### config.mk
export PLATFORM = asap7
export DESIGN_NAME = uart_rx_fifo
export DESIGN_NICKNAME = d
export VERILOG_FILES = /design/src/rtl/uart_pkg.sv /design/src/rtl/fifo_mem.sv /design/src/rtl/uart_rx_fifo.sv
export SDC_FILE = /design/constraint.sdc
export NUM_CORES = 1
export LEC_CHECK = 0
export BUFFER_PORTS_ARGS = -buffer_cell BUFx4_ASAP7_75t_R
export CAP_MARGIN = 20
export CORE_UTILIZATION = 60
export CORNER = BC
export CTS_BUF_LIST = BUFx4_ASAP7_75t_R BUFx8_ASAP7_75t_R
export DETAILED_ROUTE_END_ITERATION = 12
export HOLD_SLACK_MARGIN = 15.0
export PLACE_DENSITY = 0.82
export SLEW_MARGIN = 20
export SYNTH_ARGS = -nofsm -noshare
export SYNTH_HDL_FRONTEND = slang
export SYNTH_SLANG_ARGS = --single-unit
### constraint.sdc
# times in ps, capacitances in fF
create_clock -name clk -period 670 [get_ports clk]
set_clock_uncertainty 20 [all_clocks]
set_input_delay 33.5 -clock clk [delete_from_list [all_inputs] [get_ports clk]]
set_output_delay 33.5 -clock clk [all_outputs]
set_load 2 [all_outputs]
### src/rtl/uart_pkg.sv
// Shared UART definitions: data width and FIFO pointer sizing helper.
package uart_pkg;

    localparam int UART_DATA_W = 8;

    // Pointer width for a power-of-two FIFO: one extra bit separates full from empty.
    function automatic int ptr_width(input int depth);
        return $clog2(depth) + 1;
    endfunction

endpackage

### src/rtl/fifo_mem.sv
// Generic FIFO storage: register array with a synchronous write port and an
// asynchronous read port so the head can be presented first-word-fall-through.
// Contents are deliberately not reset.
module fifo_mem #(
    parameter int DEPTH = 8,
    parameter int WIDTH = 8,
    parameter int AW    = $clog2(DEPTH)
) (
    input  logic             clk,
    input  logic             we,
    input  logic [AW-1:0]    waddr,
    input  logic [WIDTH-1:0] wdata,
    input  logic [AW-1:0]    raddr,
    output logic [WIDTH-1:0] rdata
);

    logic [WIDTH-1:0] mem_r [DEPTH];

    // Write the incoming word into the addressed slot.
    always_ff @(posedge clk) begin
        if (we) begin
            mem_r[waddr] <= wdata;
        end
    end

    assign rdata = mem_r[raddr];

endmodule

### src/rtl/uart_rx_fifo.sv
// Receive-side byte FIFO between the UART receiver and the MMIO read path.
// The input always accepts; bytes arriving while full are dropped and
// recorded in a sticky overrun flag and a saturating drop counter.
module uart_rx_fifo
    import uart_pkg::*;
#(
    parameter int DEPTH  = 8,
    parameter int DROP_W = 8
) (
    input  logic                      clk,
    input  logic                      reset_n,
    input  logic [UART_DATA_W-1:0]    in_data,
    input  logic                      in_valid,
    output logic                      in_ready,
    output logic [UART_DATA_W-1:0]    out_data,
    output logic                      out_valid,
    input  logic                      out_ready,
    output logic [$clog2(DEPTH):0]    count,
    output logic                      full,
    output logic                      overrun,
    output logic [DROP_W-1:0]         drop_count,
    input  logic                      clear_overrun
);

    localparam int PTR_W = ptr_width(DEPTH);
    localparam int AW    = PTR_W - 1;

    logic [PTR_W-1:0]       wr_ptr_r;
    logic [PTR_W-1:0]       rd_ptr_r;
    logic [PTR_W-1:0]       count_s;
    logic                   full_s;
    logic                   out_valid_s;
    logic                   push_s;
    logic                   pop_s;
    logic                   drop_s;
    logic                   in_ready_r;
    logic                   overrun_r;
    logic [DROP_W-1:0]      drop_count_r;
    logic [UART_DATA_W-1:0] rdata_s;

    // Occupancy and handshake decode, all derived from registered pointers.
    always_comb begin
        count_s     = wr_ptr_r - rd_ptr_r;
        full_s      = (count_s == PTR_W'(DEPTH));
        out_valid_s = (count_s != {PTR_W{1'b0}});
        pop_s       = out_valid_s & out_ready;
        push_s      = in_valid & (~full_s | pop_s);
        drop_s      = in_valid & full_s & ~pop_s;
    end

    // Advance write/read pointers on accepted push and pop.
    always_ff @(posedge clk or negedge reset_n) begin
        if (!reset_n) begin
            wr_ptr_r <= {PTR_W{1'b0}};
            rd_ptr_r <= {PTR_W{1'b0}};
        end else begin
            if (push_s) begin
                wr_ptr_r <= wr_ptr_r + PTR_W'(1'b1);
            end
            if (pop_s) begin
                rd_ptr_r <= rd_ptr_r + PTR_W'(1'b1);
            end
        end
    end

    // Sticky overrun flag and saturating drop counter; clear has priority over a drop.
    always_ff @(posedge clk or negedge reset_n) begin
        if (!reset_n) begin
            overrun_r    <= 1'b0;
            drop_count_r <= {DROP_W{1'b0}};
        end else if (clear_overrun) begin
            overrun_r    <= 1'b0;
            drop_count_r <= {DROP_W{1'b0}};
        end else if (drop_s) begin
            overrun_r <= 1'b1;
            if (drop_count_r != {DROP_W{1'b1}}) begin
                drop_count_r <= drop_count_r + DROP_W'(1'b1);
            end
        end
    end

    // Input side never back-pressures; held as a register so it is 1 from reset.
    always_ff @(posedge clk or negedge reset_n) begin
        if (!reset_n) begin
            in_ready_r <= 1'b1;
        end else begin
            in_ready_r <= 1'b1;
        end
    end

    fifo_mem #(
        .DEPTH (DEPTH),
        .WIDTH (UART_DATA_W),
        .AW    (AW)
    ) u_mem (
        .clk   (clk),
        .we    (push_s),
        .waddr (wr_ptr_r[AW-1:0]),
        .wdata (in_data),
        .raddr (rd_ptr_r[AW-1:0]),
        .rdata (rdata_s)
    );

    assign in_ready   = in_ready_r;
    assign out_data   = rdata_s;
    assign out_valid  = out_valid_s;
    assign count      = count_s;
    assign full       = full_s;
    assign overrun    = overrun_r;
    assign drop_count = drop_count_r;

endmodule

# Word level (Yosys, flattened, before mapping)
# Memories as Yosys holds them, arrays and structs flattened.
# Cells that the tools add are included.
word_totals:
  regBits: 17
  ramBits: 64
  in_bits: 13
  output_inout_bits: 24
  word_cells: 29
  mem_count: 1
classes:
  n_addsub: 4
  n_eq_ne: 2
  mux: 7
  bitwise: 7
  n_reduce_logical: 4
memory_table:
  columns: ["name", "depth", "word_bits", "read_ports", "rd_clocked_by_memory_dff", "wr", "line", "source"]
  rows:
  - ["u_mem.mem_r", 8, 8, 1, 0, 1, "fifo_mem.sv:17", "logic [WIDTH-1:0] mem_r [DEPTH];"]
ops:
  columns: ["operator", "n"]
  rows:
  - ["2-to-1 mux 8 bit", 3]
  - ["adder 4 x 1 -> 4 bit, second input constant", 2]
  - ["adder 8 x 1 -> 8 bit, second input constant", 1]
  - ["!= test 8 bit, second input constant", 1]
  - ["bitwise AND 1 bit", 4]
  - ["== test 4 bit, second input constant", 1]
  - ["2-to-1 mux 1 bit", 4]
  - ["nonzero test 2 bit", 2]
  - ["nonzero test 4 bit", 1]
  - ["subtractor 4 bit", 1]
  - ["inverter 1 bit", 2]
  - ["AND reduction 2 bit", 1]
  - ["OR 1 bit", 1]

# Depth between registers and ports, before layout
# Gate-level depths: netlist (run 1).
logic_depth:
  word_depth: 7
  mapped_depth: 13
  depth_no_buf: 9

# Hierarchy
# A second synthesis (run 1) with hierarchy kept.
unflattened:
  hier_cells: 446
  hier_area_um2: 59.443
modules_own_cells:
  columns: ["module", "n_inst", "cells_per_inst", "area_each_um2", "seq_area_each_um2"]
  rows:
  - ["fifo_mem", 1, 337, 43.478, 18.662]
  - ["uart_rx_fifo", 1, 109, 15.965, 6.444]

# Worst setup path before layout (run 1)
# Ideal clock, no wire load.
synth_path:
  path_type: "register to register"
  from: "register rd_ptr_r[0]"
  to: "memory u_mem.mem_r[4][0]"
  setup_ps: 15.0
  arrival_ps: 266.9
  required_time_ps: 635.0
  slack_ps: 368.0
  path_stages_with_launch: 13
  n_path_buf: 4
  cell_sequence: "DFFASRHQNx1 BUFx3 INVx1 BUFx2 NAND2x1 FAx1 XNOR2x1 XNOR2x1 AND4x1 BUFx6f AO31x2 BUFx6f OA21x2"
synth_via:
  elab_chain_len: 7
synth_lines:
  columns: ["element", "line", "source"]
  rows:
  - ["start: declaration", "uart_rx_fifo.sv:29", "logic [PTR_W-1:0] rd_ptr_r;"]
  - ["start signal: assignment", "uart_rx_fifo.sv:55", "rd_ptr_r <= {PTR_W{1'b0}};"]
  - ["start signal: assignment", "uart_rx_fifo.sv:61", "rd_ptr_r <= rd_ptr_r + PTR_W'(1'b1);"]
  - ["subtractor 4 bit *", "uart_rx_fifo.sv:43", "count_s = wr_ptr_r - rd_ptr_r;"]
  - ["nonzero test 4 bit / == test 4 bit (equally long branches)", "uart_rx_fifo.sv:45, uart_rx_fifo.sv:44", null]
  - ["bitwise AND 1 bit / inverter 1 bit (equally long branches)", "uart_rx_fifo.sv:46, uart_rx_fifo.sv:47", null]
  - ["OR 1 bit *", "uart_rx_fifo.sv:47", "push_s = in_valid & (~full_s | pop_s);"]
  - ["bitwise AND 1 bit *", "uart_rx_fifo.sv:47", null]
  - ["2-to-1 mux 1 bit *", "fifo_mem.sv:21", "if (we) begin"]
  - ["2-to-1 mux 1 bit (implied by the code) *", "fifo_mem.sv:22", "mem_r[waddr] <= wdata;"]
  - ["end: declaration", "fifo_mem.sv:17", null]
# Mark *: on every way between the ends. The rest lies on a longest branch, timed or not.

# Worst setup path in the final report (run 1)
layout_path:
  from: "register rd_ptr_r[1]"
  to: "output port out_valid"
layout_via:
  elab_chain_len: 2
layout_lines:
  columns: ["element", "line", "source"]
  rows:
  - ["subtractor 4 bit", "uart_rx_fifo.sv:43", null]
  - ["nonzero test 4 bit", "uart_rx_fifo.sv:45", "out_valid_s = (count_s != {PTR_W{1'b0}});"]
  - ["end: declaration", "uart_rx_fifo.sv:16", "output logic out_valid,"]
# No other way between the ends.

==> results.sh, run 1 <==
export IMPL_critPathTopFamily="flip-flops"
export IMPL_yosys_warnings=1
export IMPL_total_power_w=0.00115
export IMPL_slew_viol_final=0
export IMPL_grt_pass1_wl_mm=1.89
export IMPL_clk_pin_slew_worst_paths_ps=19
export IMPL_die_w_um=12.3
export IMPL_status="complete, no violations"
export IMPL_coreArea_sq_um=102
export IMPL_cts_path_max_buffers=2
export IMPL_maxSlewHeadroom_pct=29.4
export IMPL_max_freq_ghz=2.21
export IMPL_p_per_area_mw_per_mm2=16300
export IMPL_wl_per_cell_um=1.92
export IMPL_cp_buffers_inverters=2
export IMPL_syn_inst=470
export IMPL_num_vias=4327
export IMPL_crit_type="flop to output pin"
export IMPL_finalHoldViolCount=0
export IMPL_drv_cap=0
export IMPL_synthTopCellsByArea="DFFHQNx1, OA21x2, NAND2x1"
export IMPL_setup_viol=0
export IMPL_intPower_w=0.000721
export IMPL_crit_arrival_ps=399
export IMPL_crit_path_cell_trace="INVx2 -> AO222x2 -> AO31x2 -> AO21x1 -> BUFx4"
export IMPL_dpl_cell_area_sq_um=66.8
export IMPL_grt_overflow_total=0
export IMPL_worst_pin_slew_ps=226
export IMPL_seq_area_sq_um=25.1
export IMPL_synth_sequential_area_ratio_pct=39.5
export IMPL_htree_levels=3
export IMPL_cts_tree="built"
export IMPL_drtIter0Drc=77
export IMPL_vdd_drop_max_uv=7140
export IMPL_area_growth_syn_to_layout_pct=11.5
export IMPL_dpl_hpwl_um=779
export IMPL_grt_m3_usage_pct=19.9
export IMPL_whs_ps=16.1
export IMPL_cts_buffers=9
export IMPL_ant_nets=0
export IMPL_drtPass1Iterations=4
export IMPL_insertion_delay_ps=48
export IMPL_p_leak_nw=41.1
export IMPL_die_h_um=12.3
export IMPL_clockRootBuffer="BUFx4"
export IMPL_synth_top_area_cell="DFFHQNx1"
export IMPL_cp_start_kind="flop"
export IMPL_busiest_layer="M2"
export IMPL_power_frac_clock_pct=9.7
export IMPL_endpoint_kind="output pin"
export IMPL_synth_most_common_cell="NAND2x1"
export IMPL_switchingPower_w=0.000431
export IMPL_grt_pass1_vias=3907
export IMPL_dieArea_sq_um=151
export IMPL_fin_tns_setup_ps=0
export IMPL_rows=37
export IMPL_switching_share_pct=37.4
export IMPL_gr_usage_all_layers_pct=9.75
export IMPL_yosys_top_cells_count="NAND2x1, OA21x2, DFFHQNx1"
export IMPL_routed_via_density=7.04
export IMPL_start_util_pct=62.0
export IMPL_ff2ff_setup_slack_ps=266
export IMPL_drt_wl_total_mm=1.18
export IMPL_fin_crit_ps=452
export IMPL_syn_area_sq_um=63.5
export IMPL_multi_input_area_sq_um=32.7
export IMPL_rsz0062_at_grt="no"
export IMPL_synth_top_area_share_pct=29.4
export IMPL_cp_slowest_cell="DFFASRHQNx1"
export IMPL_nFillCells=538
export IMPL_grt_max_degree=44
export IMPL_antenna_cells=0
export IMPL_io_pins=37
export IMPL_slowest_delay_ps=130
export IMPL_synth_ff_type="DFFHQNx1"
export IMPL_fin_area_sq_um=70.9
export IMPL_use_m2_pct=22.7
export IMPL_fin_crit_sh_pct=67.5
export IMPL_cts_resized_gates=0
export IMPL_layout_nets=550
export IMPL_synthArstFlopShare_pct=21.0
export IMPL_place_congestion=0.553
export IMPL_critPathMaxFanout=38
export IMPL_drc_errors=0
export IMPL_yosys_register_bits=81
export IMPL_drive_above_1_share_pct=41.4
export IMPL_synth_cell_types=38
export IMPL_clock_sinks=81
export IMPL_comb_power_share_pct=55.0
export IMPL_port_buffers=35
export IMPL_gr_usage_m4_pct=2.26
export IMPL_seqPwrFrac_pct=35.3
export IMPL_worstPathRequired_ps=617
export IMPL_syn_area_per_cell_sq_um=0.135
export IMPL_min_path_type="input port to flop"
-- routing by layer --
metal	up-vias	part of all wire (%)	wire length, um
M2	2364	38	452
M1	1693	-	-
M7	-	0	0
M4	27	10	123
M3	243	50	585
M5	0	1.7	20
M6	0	0	0
-- stage by stage --
stage                     setup slack [ps]  utilization, %  cells
final                                  218            69.1    615
after global routing                   211            69.1    615
after CTS                              230            69.1    615
after detailed placement               271            65.2    566
after global placement                 278            65.2    566
after floorplan                        368               -    487
-- cell families (layout without fill, tap and decap cells) --
family	after synthesis	in the layout	synth area share, %
AND/OR/NAND/NOR	152	152	21.9
adder cells (fa/ha/maj)	1	1	0.321
XOR/XNOR	14	14	3.63
buffers and inverters	83	137	8.86
AO/OA/AOI/OAI	138	138	25.7
flip-flops	81	81	39.5
other	1	18	0.0689
-- placed cells by master, fill, tap and decap left out --
cell	count
OA31x2	1
AND5x1	3
INVx6	1
AND3x1	9
AO32x1	1
DFFASRHQNx1	17
XNOR2x1	4
OA21x2	73
INVx3	1
OA222x2	1
BUFx2	33
AO21x1	14
AO211x2	1
INVx2	5
TIEHIx1	18
AO222x2	1
AND2x2	3
NOR2x1	6
XNOR2x2	9
NAND3x1	1
OR5x1	1
AND4x1	7
AOI211x1	1
DFFHQNx1	64
OR4x1	6
BUFx4	45
OA211x2	25
AOI21x1	1
OR2x2	8
OR3x1	23
NOR2x2	1
XOR2x2	1
NAND2x1	83
AND5x2	1
INVx1	49
AO31x2	11
FAx1	1
OAI21x1	8
BUFx3	1
BUFx8	2
-- registers in the layout, indices dropped and copies added, names as in the netlist --
name / cells
drop_count: 8
wr_ptr_r: 4
u_mem.mem_r: 64
rd_ptr_r: 4
overrun: 1
-- worst paths after layout --
check,from,to,cells past startpoint
max in group asynchronous,reset_n,wr_ptr_r[3]$_DFFE_PN0P_,5
worst max register to register,rd_ptr_r[1]$_DFFE_PN0P_,wr_ptr_r[3]$_DFFE_PN0P_,6
min in group asynchronous,reset_n,wr_ptr_r[0]$_DFFE_PN0P_,5
worst max-delay path,rd_ptr_r[1]$_DFFE_PN0P_,out_valid,5
worst min-delay path,clear_overrun,drop_count[1]$_DFFE_PN0P_,5
worst min register to register,u_mem.mem_r[6][6]$_DFFE_PP_,u_mem.mem_r[6][6]$_DFFE_PP_,2
-- power by group through the flow --
stage / logic (W) / clock network, W / registers (W)
6_report: 0.000633 / 0.000112 / 0.000407
4_1_cts: 0.000632 / 0.000112 / 0.000406
3_5_place_dp: 0.000624 / 0 / 0.000413
2_1_floorplan: 0.000584 / 0 / 0.000374
3_3_place_gp: 0.000617 / 0 / 0.000412
5_1_grt: 0.000657 / 0.000117 / 0.000412
-- layout make-up --
cell class                      count  area share (%)
Clock buffer                       12            1.93
Clock inverter                      4           0.329
Inverter                           52            3.37
Multi-Input combinational cell    305            46.2
Sequential cell                    81            35.4
Tap cell                           74            3.05
Tie cell                           18            1.11
Timing Repair Buffer               69            8.56
-- worst min-delay path, stage by stage --
cell and delay (ps):
BUFx2 10, BUFx4 16, BUFx2 17, NOR2x1 7, AO21x1 14
-- timing repair --
item | CTS | global route
endpoints found under the hold margin | 94 | 0
setup buffers | 0 | 0
hold buffers | 33 | 0
No activity file was read; power rests on OpenSTA's default activity.
==> run 2: changes to the inputs <==
==> constraint.sdc (replaced) <==
# times in ps, capacitances in fF
create_clock -name clk -period 420 [get_ports clk]
set_clock_uncertainty 20 [all_clocks]
set_input_delay 21 -clock clk [delete_from_list [all_inputs] [get_ports clk]]
set_output_delay 21 -clock clk [all_outputs]
set_load 2 [all_outputs]
==> results.sh, run 2 (synthesized netlist as in run 1, its figures left out) <==
export IMPL_status="complete, no violations"
export IMPL_multi_input_area_sq_um=32.7
export IMPL_cp_slowest_cell="DFFASRHQNx1"
export IMPL_io_pins=37
export IMPL_clock_sinks=81
export IMPL_worstReg2RegStart="wr_ptr_r[1]$_DFFE_PN0P_"
export IMPL_slowest_delay_ps=98
export IMPL_fin_tns_setup_ps=0
export IMPL_coreArea_sq_um=102
export IMPL_seq_area_sq_um=25.1
export IMPL_total_power_w=0.00183
export IMPL_cts_path_max_buffers=2
export IMPL_rsz0062_at_grt="no"
export IMPL_fin_crit_sh_pct=84.7
export IMPL_critPathMaxFanout=18
export IMPL_final_cell_count_no_fill=631
export IMPL_holdBufCountCts=48
export IMPL_crit_arrival_ps=315
export IMPL_cts_resized_gates=0
export IMPL_final_util_pct=70.1
export IMPL_grt_max_degree=43
export IMPL_finalHoldViolCount=0
export IMPL_cts_tree="built"
export IMPL_cp_start_kind="flop"
export IMPL_reg2reg_depth=8
export IMPL_p_per_area_mw_per_mm2=25500
export IMPL_hold_depth=5
export IMPL_insertion_delay_ps=48
export IMPL_clockRootBuffer="BUFx4"
export IMPL_hp_start="in_data[3]"
export IMPL_fin_crit_ps=356
export IMPL_mostFrequentLayoutCell="NAND2x1"
export IMPL_setup_viol=0
export IMPL_grt_overflow_total=0
export IMPL_htree_levels=3
export IMPL_maxSlewHeadroom_pct=58.4
export IMPL_area_growth_syn_to_layout_pct=13.2
export IMPL_final_cell_mix="NAND2x1, OA21x2, DFFHQNx1, INVx1, BUFx2"
export IMPL_cts_buffers=9
export IMPL_drt_wl_total_mm=1.20
export IMPL_drc_errors=0
export IMPL_vdd_drop_max_uv=9400
export IMPL_largest_register_ffs=64
export IMPL_drive_above_1_share_pct=43.3
export IMPL_port_buffers=35
export IMPL_ff2ff_setup_slack_ps=86
export IMPL_wl_per_cell_um=1.90
export IMPL_clk_pin_slew_worst_paths_ps=19
export IMPL_die_w_um=12.3
export IMPL_r2r_end="u_mem.mem_r[3][1]$_DFFE_PP_"
export IMPL_gr_usage_all_layers_pct=10.1
export IMPL_nFillCells=506
export IMPL_max_freq_ghz=2.81
export IMPL_endpoint_kind="output pin"
export IMPL_place_congestion=0.555
export IMPL_routed_via_density=6.91
export IMPL_p_leak_nw=41.8
export IMPL_drtPass1Iterations=4
export IMPL_start_util_pct=62.0
export IMPL_post_cts_setup_buffers=0
export IMPL_die_h_um=12.3
export IMPL_layout_nets=566
export IMPL_crit_type="flop to output pin"
export IMPL_ant_nets=0
export IMPL_worstPathRequired_ps=379
export IMPL_dp_cells=567
export IMPL_slew_viol_final=0
export IMPL_drtIter0Drc=73
export IMPL_antenna_cells=0
export IMPL_num_vias=4360
export IMPL_grt_pass1_wl_mm=1.94
export IMPL_crit_path_cell_trace="INVx6 -> OA211x2 -> OR4x1 -> AO21x1 -> BUFx4"
export IMPL_rows=37
export IMPL_drv_cap=0
export IMPL_worst_pin_slew_ps=133
export IMPL_hold_end="u_mem.mem_r[2][3]$_DFFE_PP_"
export IMPL_top_register="u_mem.mem_r"
export IMPL_dieArea_sq_um=151
export IMPL_grt_pass1_vias=3985
export IMPL_min_path_type="input port to flop"
export IMPL_dpl_hpwl_um=777
run 2: how the worst max path moves through the flow:
stage / from / cells past startpoint / to
after floorplan: rd_ptr_r[0]$_DFFE_PN0P_ / 12 / u_mem.mem_r[5][0]$_DFFE_PP_
after global placement: wr_ptr_r[1]$_DFFE_PN0P_ / 8 / u_mem.mem_r[7][5]$_DFFE_PP_
after detailed placement: wr_ptr_r[1]$_DFFE_PN0P_ / 8 / u_mem.mem_r[7][7]$_DFFE_PP_
after CTS: wr_ptr_r[2]$_DFFE_PN0P_ / 5 / out_valid
after global routing: wr_ptr_r[2]$_DFFE_PN0P_ / 5 / out_valid
final: wr_ptr_r[2]$_DFFE_PN0P_ / 5 / out_valid
run 2: area by class of cell:
class / count / area share (%)
inverters: 52 / 3.33
repair buffers: 85 / 10.1
flip-flops and latches: 81 / 34.9
multi-input cells: 305 / 45.6
tie cells: 18 / 1.10
clock buffers: 10 / 1.42
well taps: 74 / 3.00
clock inverters: 6 / 0.588
run 2: metrics by stage:
stage	setup slack, ps	area, sq um	hold slack [ps]
3_5_place_dp	91.0	66.9	10.4
4_1_cts	64.5	71.9	17.1
5_1_grt	54.0	71.9	17.6
6_report	64.3	71.9	19.0
2_1_floorplan	118	64.3	-15.9
3_3_place_gp	99.9	66.9	10.3
run 2: metal layers:
metal | routed length (um) | GRT usage, % | vias to the layer above
M1 | - | - | 1726
M2 | 489 | 25.1 | 2357
M3 | 565 | 19.3 | 257
M4 | 125 | 2.55 | 20
M5 | 19 | 2.47 | 0
M6 | 0 | 0 | 0
M7 | 0 | 0 | -
run 2: critical path: cells and delay by family, from the launching register on:
kind            cells  cell delay, ps
compound gates      2              65
flops               1              98
buf+inv             2              40
simple gates        1              60
run 2: power by group:
part	switching, W	leakage [nW]	internal (W)	total (W)
clock	0.000103	1.04	0.0000635	0.000167
combinational	0.000462	29.8	0.000574	0.00104
sequential	0.000131	10.9	0.000501	0.000632
==> run 3: changes to the inputs <==
==> constraint.sdc (replaced) <==
# times in ps, capacitances in fF
create_clock -name clk -period 360 [get_ports clk]
set_clock_uncertainty 20 [all_clocks]
set_input_delay 18 -clock clk [delete_from_list [all_inputs] [get_ports clk]]
set_output_delay 18 -clock clk [all_outputs]
set_load 2 [all_outputs]
==> results.sh, run 3 (synthesized netlist as in run 1, its figures left out) <==
export IMPL_crit_arrival_ps=317
export IMPL_crit_type="flop to output pin"
export IMPL_cts_resized_gates=0
export IMPL_vdd_drop_max_uv=12800
export IMPL_maxSlewHeadroom_pct=66.6
export IMPL_setup_viol=0
export IMPL_nFillCells=475
export IMPL_worstPathRequired_ps=322
export IMPL_coreArea_sq_um=102
export IMPL_cts_path_max_buffers=2
export IMPL_port_buffers=35
export IMPL_min_path_type="input port to flop"
export IMPL_antenna_cells=0
export IMPL_hp_start="in_data[6]"
export IMPL_rsz0062_at_grt="no"
export IMPL_die_w_um=12.3
export IMPL_clock_sinks=81
export IMPL_wl_m3_um=588
export IMPL_routed_via_density=6.96
export IMPL_p_per_area_mw_per_mm2=29800
export IMPL_worst_pin_slew_ps=107
export IMPL_worstReg2RegStart="rd_ptr_r[0]$_DFFE_PN0P_"
export IMPL_slowest_delay_ps=61
export IMPL_finalHoldViolCount=0
export IMPL_multi_input_area_sq_um=32.7
export IMPL_insertion_delay_ps=47
export IMPL_whs_ps=16.6
export IMPL_cts_tree="built"
export IMPL_cp_slowest_cell="OR4x1"
export IMPL_rows=37
export IMPL_drc_errors=0
export IMPL_layout_nets=576
export IMPL_largest_register_ffs=64
export IMPL_place_congestion=0.540
export IMPL_area_growth_syn_to_layout_pct=14.7
export IMPL_endpoint_kind="output pin"
export IMPL_die_h_um=12.3
export IMPL_drtIter0Drc=131
export IMPL_status="complete, no violations"
export IMPL_fin_crit_sh_pct=98.6
export IMPL_max_freq_ghz=2.82
export IMPL_start_util_pct=62.0
export IMPL_clk_pin_slew_worst_paths_ps=19
export IMPL_crit_start="rd_ptr_r[0]$_DFFE_PN0P_"
export IMPL_cp_start_kind="flop"
export IMPL_p_leak_nw=42.6
export IMPL_io_pins=37
export IMPL_grt_overflow_total=0
export IMPL_wl_per_cell_um=1.90
export IMPL_mostFrequentLayoutCell="NAND2x1"
export IMPL_drv_cap=0
export IMPL_wl_m2_um=465
export IMPL_cts_buffers=9
export IMPL_grt_pass1_wl_mm=2.00
export IMPL_gr_usage_all_layers_pct=10.4
export IMPL_grt_pass1_vias=4141
export IMPL_drtPass1Iterations=4
export IMPL_critPathMaxFanout=41
export IMPL_ant_nets=0
export IMPL_clockRootBuffer="BUFx4"
export IMPL_seq_area_sq_um=25.1
export IMPL_dieArea_sq_um=151
export IMPL_highest_layer="M5"
export IMPL_htree_levels=3
export IMPL_critPathTopFamily="compound AO/OA/AOI/OAI gates"
export IMPL_drive_above_1_share_pct=44.3
export IMPL_m4RoutedLength_um=140
export IMPL_final_cell_mix="NAND2x1, OA21x2, DFFHQNx1, BUFx2, INVx1"
export IMPL_dpl_hpwl_um=808
export IMPL_fin_crit_ps=355
export IMPL_top_register="u_mem.mem_r"
export IMPL_drt_wl_total_mm=1.22
export IMPL_grt_max_degree=42
export IMPL_crit_path_cell_trace="BUFx3 -> OA222x2 -> OR4x1 -> AO21x1 -> BUFx4"
export IMPL_fin_tns_setup_ps=0
export IMPL_cp_buffers_inverters=2
export IMPL_slew_viol_final=0
export IMPL_num_vias=4461
-- run 3: repair_timing --
item | in CTS | in global routing
hold endpoints to repair | 96 | 2
setup buffers | 0 | 0
hold buffers | 51 | 2
-- run 3: final timing paths --
check	endpoint	slack, ps	cells after the start
hold reg to reg	u_mem.mem_r[6][0]$_DFFE_PP_	24	2
max in group asynchronous	rd_ptr_r[3]$_DFFE_PN0P_	285	6
setup / recovery	out_valid	5	5
setup reg to reg	drop_count[4]$_DFFE_PN0P_	21	7
hold / removal	u_mem.mem_r[2][6]$_DFFE_PP_	17	5
min in group asynchronous	drop_count[5]$_DFFE_PN0P_	17	6
-- run 3: final cells by class --
type	count	area share, %
clock buffer	11	1.64
clock inverter	5	0.500
inverter	52	3.28
multi-input combinational	305	44.9
sequential	81	34.5
tap	74	2.96
tie	18	1.08
timing repair buffer	95	11.1
-- run 3: power by group --
group | internal [W] | switching (W) | leakage, nW
registers | 0.000584 | 0.000118 | 10.9
clock network | 0.0000853 | 0.000119 | 1.16
logic | 0.000682 | 0.000585 | 30.5
-- run 3: tightest hold or removal path: stages --
cell and delay (ps):
BUFx2 10, BUFx2 12, BUFx4 17, BUFx2 21, OA21x2 19
-- run 3: layer usage --
metal | vias to the layer above | global-route usage, %
M7 | - | 0
M2 | 2423 | 24.7
M6 | 0 | 0
M3 | 264 | 20.6
M1 | 1746 | -
M5 | 0 | 2.53
M4 | 28 | 2.82
-- run 3: stage by stage --
stage	area, sq um	utilization, %	cells	setup WS [ps]	power [W]
2_1_floorplan	64.3	-	487	58.0	0.00178
3_3_place_gp	67.4	65.8	572	55.7	0.00193
3_5_place_dp	67.4	65.8	572	50.6	0.00194
4_1_cts	72.7	70.9	639	19.1	0.00217
5_1_grt	72.9	71.1	641	5.69	0.00224
6_report	72.9	71.1	641	4.93	0.00217
